<file path="src/rtl/div_pkg.sv">
// div_pkg: shared FSM state type and default operand width for seq_divider.
package div_pkg;
    localparam int DIV_WIDTH = 32;
    typedef enum logic [1:0] {IDLE, CALC, DONE} state_t;
endpackage

</file>
<file path="src/rtl/seq_divider_adder.sv">
// seq_divider_adder: W-bit scalar adder; C_in=1 turns it into A-B with C_flag reporting borrow.
module seq_divider_adder #(
    parameter int W = 33
) (
    input  logic [W-1:0] A,
    input  logic [W-1:0] B,
    input  logic         C_in,
    output logic [W-1:0] S,
    output logic         C_flag
);
    logic [W:0] w_sum;
    assign w_sum  = {1'b0, A} + {1'b0, C_in ? ~B : B} + {{W{1'b0}}, C_in};
    assign S      = w_sum[W-1:0];
    assign C_flag = w_sum[W] ^ C_in;
endmodule

</file>
<file path="src/rtl/seq_divider.sv">
// seq_divider: radix-2 restoring sequential divider, one quotient bit per cycle, N+2 cycles per op.
// Define DIV_SIGNED_EN to add the signed_op port and two's-complement division.
module seq_divider
    import div_pkg::*;
#(
    parameter int N = DIV_WIDTH
) (
    input  logic         clk,
    input  logic         rst_n,
    input  logic         start,
    input  logic [N-1:0] A,
    input  logic [N-1:0] B,
`ifdef DIV_SIGNED_EN
    input  logic         signed_op,
`endif
    output logic         busy,
    output logic         done,
    output logic [N-1:0] Q,
    output logic [N-1:0] R,
    output logic         Z_flag,
    output logic         DZ_flag,
    output logic         V_flag
);
    localparam int CW = $clog2(N) + 1;

    state_t        r_state;
    logic [CW-1:0] r_cnt;
    logic [N:0]    r_rem;
    logic [N-1:0]  r_quo;
    logic [N-1:0]  r_div;
    logic          r_neg_q;
    logic          r_neg_r;
    logic          r_ovf;

    logic          w_sa;
    logic          w_sb;
    logic [N-1:0]  w_mag_a;
    logic [N-1:0]  w_mag_b;
    logic          w_ovf;
    logic [N:0]    w_shift;
    logic [N:0]    w_trial;
    logic          w_borrow;
    logic [N:0]    w_rem_next;
    logic [N-1:0]  w_quo_next;
    logic [N-1:0]  w_q_fin;
    logic [N-1:0]  w_r_fin;
    logic          w_unused_rem_msb;

`ifdef DIV_SIGNED_EN
    assign w_sa = signed_op & A[N-1];
    assign w_sb = signed_op & B[N-1];
`else
    assign w_sa = 1'b0;
    assign w_sb = 1'b0;
`endif
    assign w_mag_a = w_sa ? -A : A;
    assign w_mag_b = w_sb ? -B : B;
    // Most-negative / -1: the magnitude quotient 2^(N-1) is already the wrapped answer.
    assign w_ovf   = w_sa & w_sb & ~|A[N-2:0] & &B;

    // The restored remainder is always below the divisor, so its top bit never reaches the shift.
    assign w_unused_rem_msb = r_rem[N];
    assign w_shift          = {r_rem[N-1:0], r_quo[N-1]};

    seq_divider_adder #(.W(N + 1)) u_sub (
        .A      (w_shift),
        .B      ({1'b0, r_div}),
        .C_in   (1'b1),
        .S      (w_trial),
        .C_flag (w_borrow)
    );

    assign w_rem_next = w_borrow ? w_shift : w_trial;
    assign w_quo_next = {r_quo[N-2:0], ~w_borrow};
    assign w_q_fin    = r_neg_q ? -w_quo_next : w_quo_next;
    assign w_r_fin    = r_neg_r ? -w_rem_next[N-1:0] : w_rem_next[N-1:0];

    always_ff @(posedge clk) begin
        if (!rst_n) begin
            r_state <= IDLE;
            r_cnt   <= '0;
            r_rem   <= '0;
            r_quo   <= '0;
            r_div   <= '0;
            r_neg_q <= 1'b0;
            r_neg_r <= 1'b0;
            r_ovf   <= 1'b0;
            busy    <= 1'b0;
            done    <= 1'b0;
            Q       <= '0;
            R       <= '0;
            Z_flag  <= 1'b0;
            DZ_flag <= 1'b0;
            V_flag  <= 1'b0;
        end else begin
            case (r_state)
                IDLE: begin
                    if (start && B == '0) begin
                        Q       <= '1;
                        R       <= A;
                        Z_flag  <= 1'b0;
                        DZ_flag <= 1'b1;
                        V_flag  <= 1'b0;
                        busy    <= 1'b1;
                        done    <= 1'b1;
                        r_state <= DONE;
                    end else if (start) begin
                        r_rem   <= '0;
                        r_quo   <= w_mag_a;
                        r_div   <= w_mag_b;
                        r_neg_q <= w_sa ^ w_sb;
                        r_neg_r <= w_sa;
                        r_ovf   <= w_ovf;
                        r_cnt   <= '0;
                        busy    <= 1'b1;
                        r_state <= CALC;
                    end
                end
                CALC: begin
                    r_rem <= w_rem_next;
                    r_quo <= w_quo_next;
                    r_cnt <= r_cnt + CW'(1);
                    if (r_cnt == CW'(N - 1)) begin
                        Q       <= w_q_fin;
                        R       <= w_r_fin;
                        Z_flag  <= w_q_fin == '0;
                        DZ_flag <= 1'b0;
                        V_flag  <= r_ovf;
                        done    <= 1'b1;
                        r_state <= DONE;
                    end
                end
                DONE: begin
                    busy    <= 1'b0;
                    done    <= 1'b0;
                    r_state <= IDLE;
                end
                default: r_state <= IDLE;
            endcase
        end
    end
endmodule

</file>
<file path="config.mk">
export PLATFORM = ihp-sg13g2
export DESIGN_NAME = seq_divider
export DESIGN_NICKNAME = d
export VERILOG_FILES = /design/src/rtl/div_pkg.sv /design/src/rtl/seq_divider_adder.sv /design/src/rtl/seq_divider.sv
export SDC_FILE = /design/constraint.sdc
export NUM_CORES = 1
export LEC_CHECK = 0
export ABC_CLOCK_PERIOD_IN_PS = 2600
export BUFFER_PORTS_ARGS = -buffer_cell sg13g2_buf_2
export CAP_MARGIN = 20
export CORE_ASPECT_RATIO = 0.75
export CORE_UTILIZATION = 60
export CTS_BUF_LIST = sg13g2_buf_4 sg13g2_buf_8
export CTS_CLUSTER_DIAMETER = 80
export DETAILED_ROUTE_END_ITERATION = 8
export PLACE_DENSITY = 0.84
export REMOVE_ABC_BUFFERS = 1
export SYNTH_ARGS = -nofsm -noshare
export SYNTH_HDL_FRONTEND = slang
export SYNTH_SLANG_ARGS = --single-unit
</file>
<file path="constraint.sdc">
create_clock -name clk -period 2.6 [get_ports clk]
set_input_delay 0.39 -clock clk [delete_from_list [all_inputs] [get_ports clk]]
set_output_delay 0.39 -clock clk [all_outputs]
set_load 0.05 [all_outputs]
</file>
==> flow_metrics.env <==
export IMPL_outcome="finished, violations left"
export IMPL_violations="fanout limit"
export IMPL_worstSetupPathType="register to register"
export IMPL_endpoint_kind="register"
export IMPL_cp_cell_sequence="nor2b_1 -> a21oi_1 -> a221oi_1 -> a221oi_1 -> nor2_1 -> nand3_1 -> a221oi_1 -> or2_1 -> buf_1 -> nor2_1 -> mux2_1 -> xnor2_1 -> o21ai_1"
export IMPL_ir_drop_mv=14.0
export IMPL_powerDensity_nw_per_um2=333
export IMPL_numCtsBuffers=49
export IMPL_worst_pin_slew_ns=0.500
export IMPL_num_antenna_cells=0
export IMPL_slew_viol_final=0
export IMPL_antenna_found_initial=0
export IMPL_crit_top_cell="a221oi_1"
export IMPL_slew_headroom_pct=80.1
export IMPL_synth_cells=1431
export IMPL_grt_pass1_wl_mm=70.4
export IMPL_nets=1861
export IMPL_cts_tree="built"
export IMPL_n_fill_cell=1579
export IMPL_yosys_area_top_type_share_pct=41.5
export IMPL_drt_iter0_drc=859
export IMPL_place_congestion=0.561
export IMPL_tapCellCount=0
export IMPL_firstDrtPassIters=7
export IMPL_vias=10900
export IMPL_die_area_sq_um=48100
export IMPL_cp_start_kind="register"
export IMPL_fmax_mhz=414
export IMPL_cts_hold_buf=0
export IMPL_setup_slack_ns=0.183
export IMPL_dp_hpwl_mm=36.0
export IMPL_cts_max_path_buffers=3
export IMPL_fin_hold_ws_ns=0.261
export IMPL_boundaryPins=136
export IMPL_drive_gt1_share_pct=12.3
export IMPL_die_y_microns=194
export IMPL_fanout_violations=1
export IMPL_worstPathMaxFanout=8
export IMPL_wirelength_mm=44.9
export IMPL_busiest_layer="Metal2"
export IMPL_drt_wirelength_per_cell_microns=24.9
export IMPL_yosys_warnings=1
export IMPL_synth_commonest_cells="nand2_1 (183), a21oi_1 (178), dfrbpq_1 (172)"
export IMPL_grtUsagemetal3_pct=19.6
export IMPL_drt_vias_per_instance=6.06
export IMPL_yosysMostFrequentCell="nand2_1"
export IMPL_clock_latency_ns=0.31
export IMPL_ys_ff_latch=172
export IMPL_crit_path_top_delay_cell="a221oi_1"
export IMPL_hp_class="input port to register"
export IMPL_dpl_instance_area_sq_um=22300
export IMPL_critPathMaxStageDelay_ns=0.30
export IMPL_finalSetupViolations=0
export IMPL_root_buffer="buf_8"
export IMPL_grt_usage_pct=12.3
export IMPL_yosys_area_top_type="dfrbpq_1"
export IMPL_ys_seq_area_share_pct=41.5
export IMPL_worst_path_buf_inv=1
export IMPL_ys_flop_type="dfrbpq_1"
export IMPL_power_mw=7.84
export IMPL_hold_viol=0
export IMPL_dpl_worst_slack_ns=0.0858
export IMPL_rows=41
export IMPL_synth_distinct_cells=44
export IMPL_area_growth_pct=16.0
export IMPL_crit_arrival_ns=2.58
export IMPL_drc=0
export IMPL_syn_area_sq_um=20300
export IMPL_grt_pass1_vias=10800
export IMPL_cts_sinks=172
export IMPL_grt_metal2_usage_pct=30.8
export IMPL_post_route_period_util_pct=93.0
export IMPL_crit_required_ns=2.76
export IMPL_numPortBuffers=134
export IMPL_final_util_pct=71.8
export IMPL_rsz0062_at_grt="false"
export IMPL_die_w_microns=247
export IMPL_grt_max_degree=17
export IMPL_synth_area_leaders="dfrbpq_1 (42%), a21oi_1 (8.0%), o21ai_1 (7.2%), nand2_1 (6.5%), nor2_1 (4.5%)"
export IMPL_leakagePower_nw=703
export IMPL_period_minus_slack_ns=2.42
export IMPL_skew_ns=0.00819
export IMPL_max_cap_viol_count=0
export IMPL_core_area_sq_um=32800
export IMPL_cts_max_level=5
export IMPL_fin_area_sq_um=23500
export IMPL_initial_core_util_pct=61.9
export IMPL_ant_nets=0
export IMPL_grtUsagemetal4_pct=0.328
export IMPL_overflow=0
export IMPL_cts_clk_slew_worst_paths_ns=0.03
export IMPL_syn_avg_cell_area_sq_um=14.2
export IMPL_crit_family="compound AO/OA/AOI/OAI gates"
-- stage by stage --
step                      std cells  TNS [ns]
after floorplan                1461   -179.94
after global placement         1739         0
after detailed placement       1739         0
after CTS                      1800         0
after global routing           1804         0
final                          1804         0
-- worst register-to-register path, stage by stage (launching register included) --
cell	delay [ns]
dfrbpq_1	0.24
nor2b_1	0.16
a21oi_1	0.07
a221oi_1	0.24
a221oi_1	0.13
nor2_1	0.11
nand3_1	0.18
a221oi_1	0.30
or2_1	0.17
buf_1	0.20
nor2_1	0.07
mux2_1	0.16
xnor2_1	0.12
o21ai_1	0.12
-- cell usage in the layout, fill, tap and decap left out, drive strengths merged --
cell type | synthesis | final
nand3 | 51 | 51
a221oi | 21 | 21
mux2 | 10 | 10
tielo | 1 | 1
dfrbpq | 172 | 172
xor2 | 5 | 5
o21ai | 161 | 161
xnor2 | 48 | 48
inv | 46 | 58
a21oi | 179 | 179
nand2b | 40 | 40
and4 | 5 | 5
nor2 | 128 | 128
or4 | 3 | 3
nor2b | 32 | 32
or3 | 4 | 4
nand4 | 22 | 22
and2 | 30 | 30
a21o | 12 | 12
nand2 | 184 | 184
a22oi | 10 | 10
or2 | 10 | 10
buf | 140 | 331
nor3 | 74 | 74
nand3b | 8 | 8
and3 | 8 | 8
nor4 | 25 | 25
tiehi | 1 | 172
-- final timing paths --
check                                from   endpoint  slack, ns  cells past startpoint
worst max register to register  r_div[10]  r_rem[22]       0.18                     13
worst max-delay path            r_div[10]  r_rem[22]       0.18                     13
worst min register to register      Q[25]      Q[25]       0.29                      2
worst min-delay path                B[19]  r_div[19]       0.26                      3
-- flip-flops by register name (all words and copies together), names as in the netlist --
signal   count
DZ_flag      1
Q           32
R           32
Z_flag       1
busy         1
done         1
r_cnt        6
r_div       32
r_quo       32
r_rem       32
r_state      2
-- cells by family after synthesis --
| logic type | after synthesis | synth area share, % |
|---|---|---|
| compound gates | 383 | 18.0 |
| xor+xnor | 53 | 3.79 |
| buf+inv | 187 | 8.98 |
| flops | 172 | 41.5 |
| mux | 10 | 0.903 |
| other cells | 2 | 0.0715 |
| simple gates | 624 | 26.7 |
-- routing by layer --
| layer | up-vias | wire, microns |
|---|---|---|
| Metal2 | 4906 | 22500 |
| Metal5 | - | 12 |
| Metal1 | 5588 | - |
| Metal3 | 429 | 20000 |
| Metal4 | 6 | 2360 |
-- report_power, final --
group / switching (mW) / internal [mW]
Clock: 0.815 / 1.39
Sequential: 0.118 / 3.74
Combinational: 1.04 / 0.724
-- area by class of cell --
class	count	area (sq um)	share of cell area (%)
clock buffer	49	1160	4.91
multi-input combinational	1070	10000	42.6
tie	173	1260	5.33
inverter	46	258	1.09
timing repair buffer	282	2360	10.0
sequential	172	8430	35.8
clock inverter	12	65.3	0.277
-- timing repair --
item	4_1_cts	5_1_grt
setup endpoints to repair	0	39
setup buffers	0	4
gates resized for setup	0	1
Note: power is estimated with default switching activity, not from simulation.
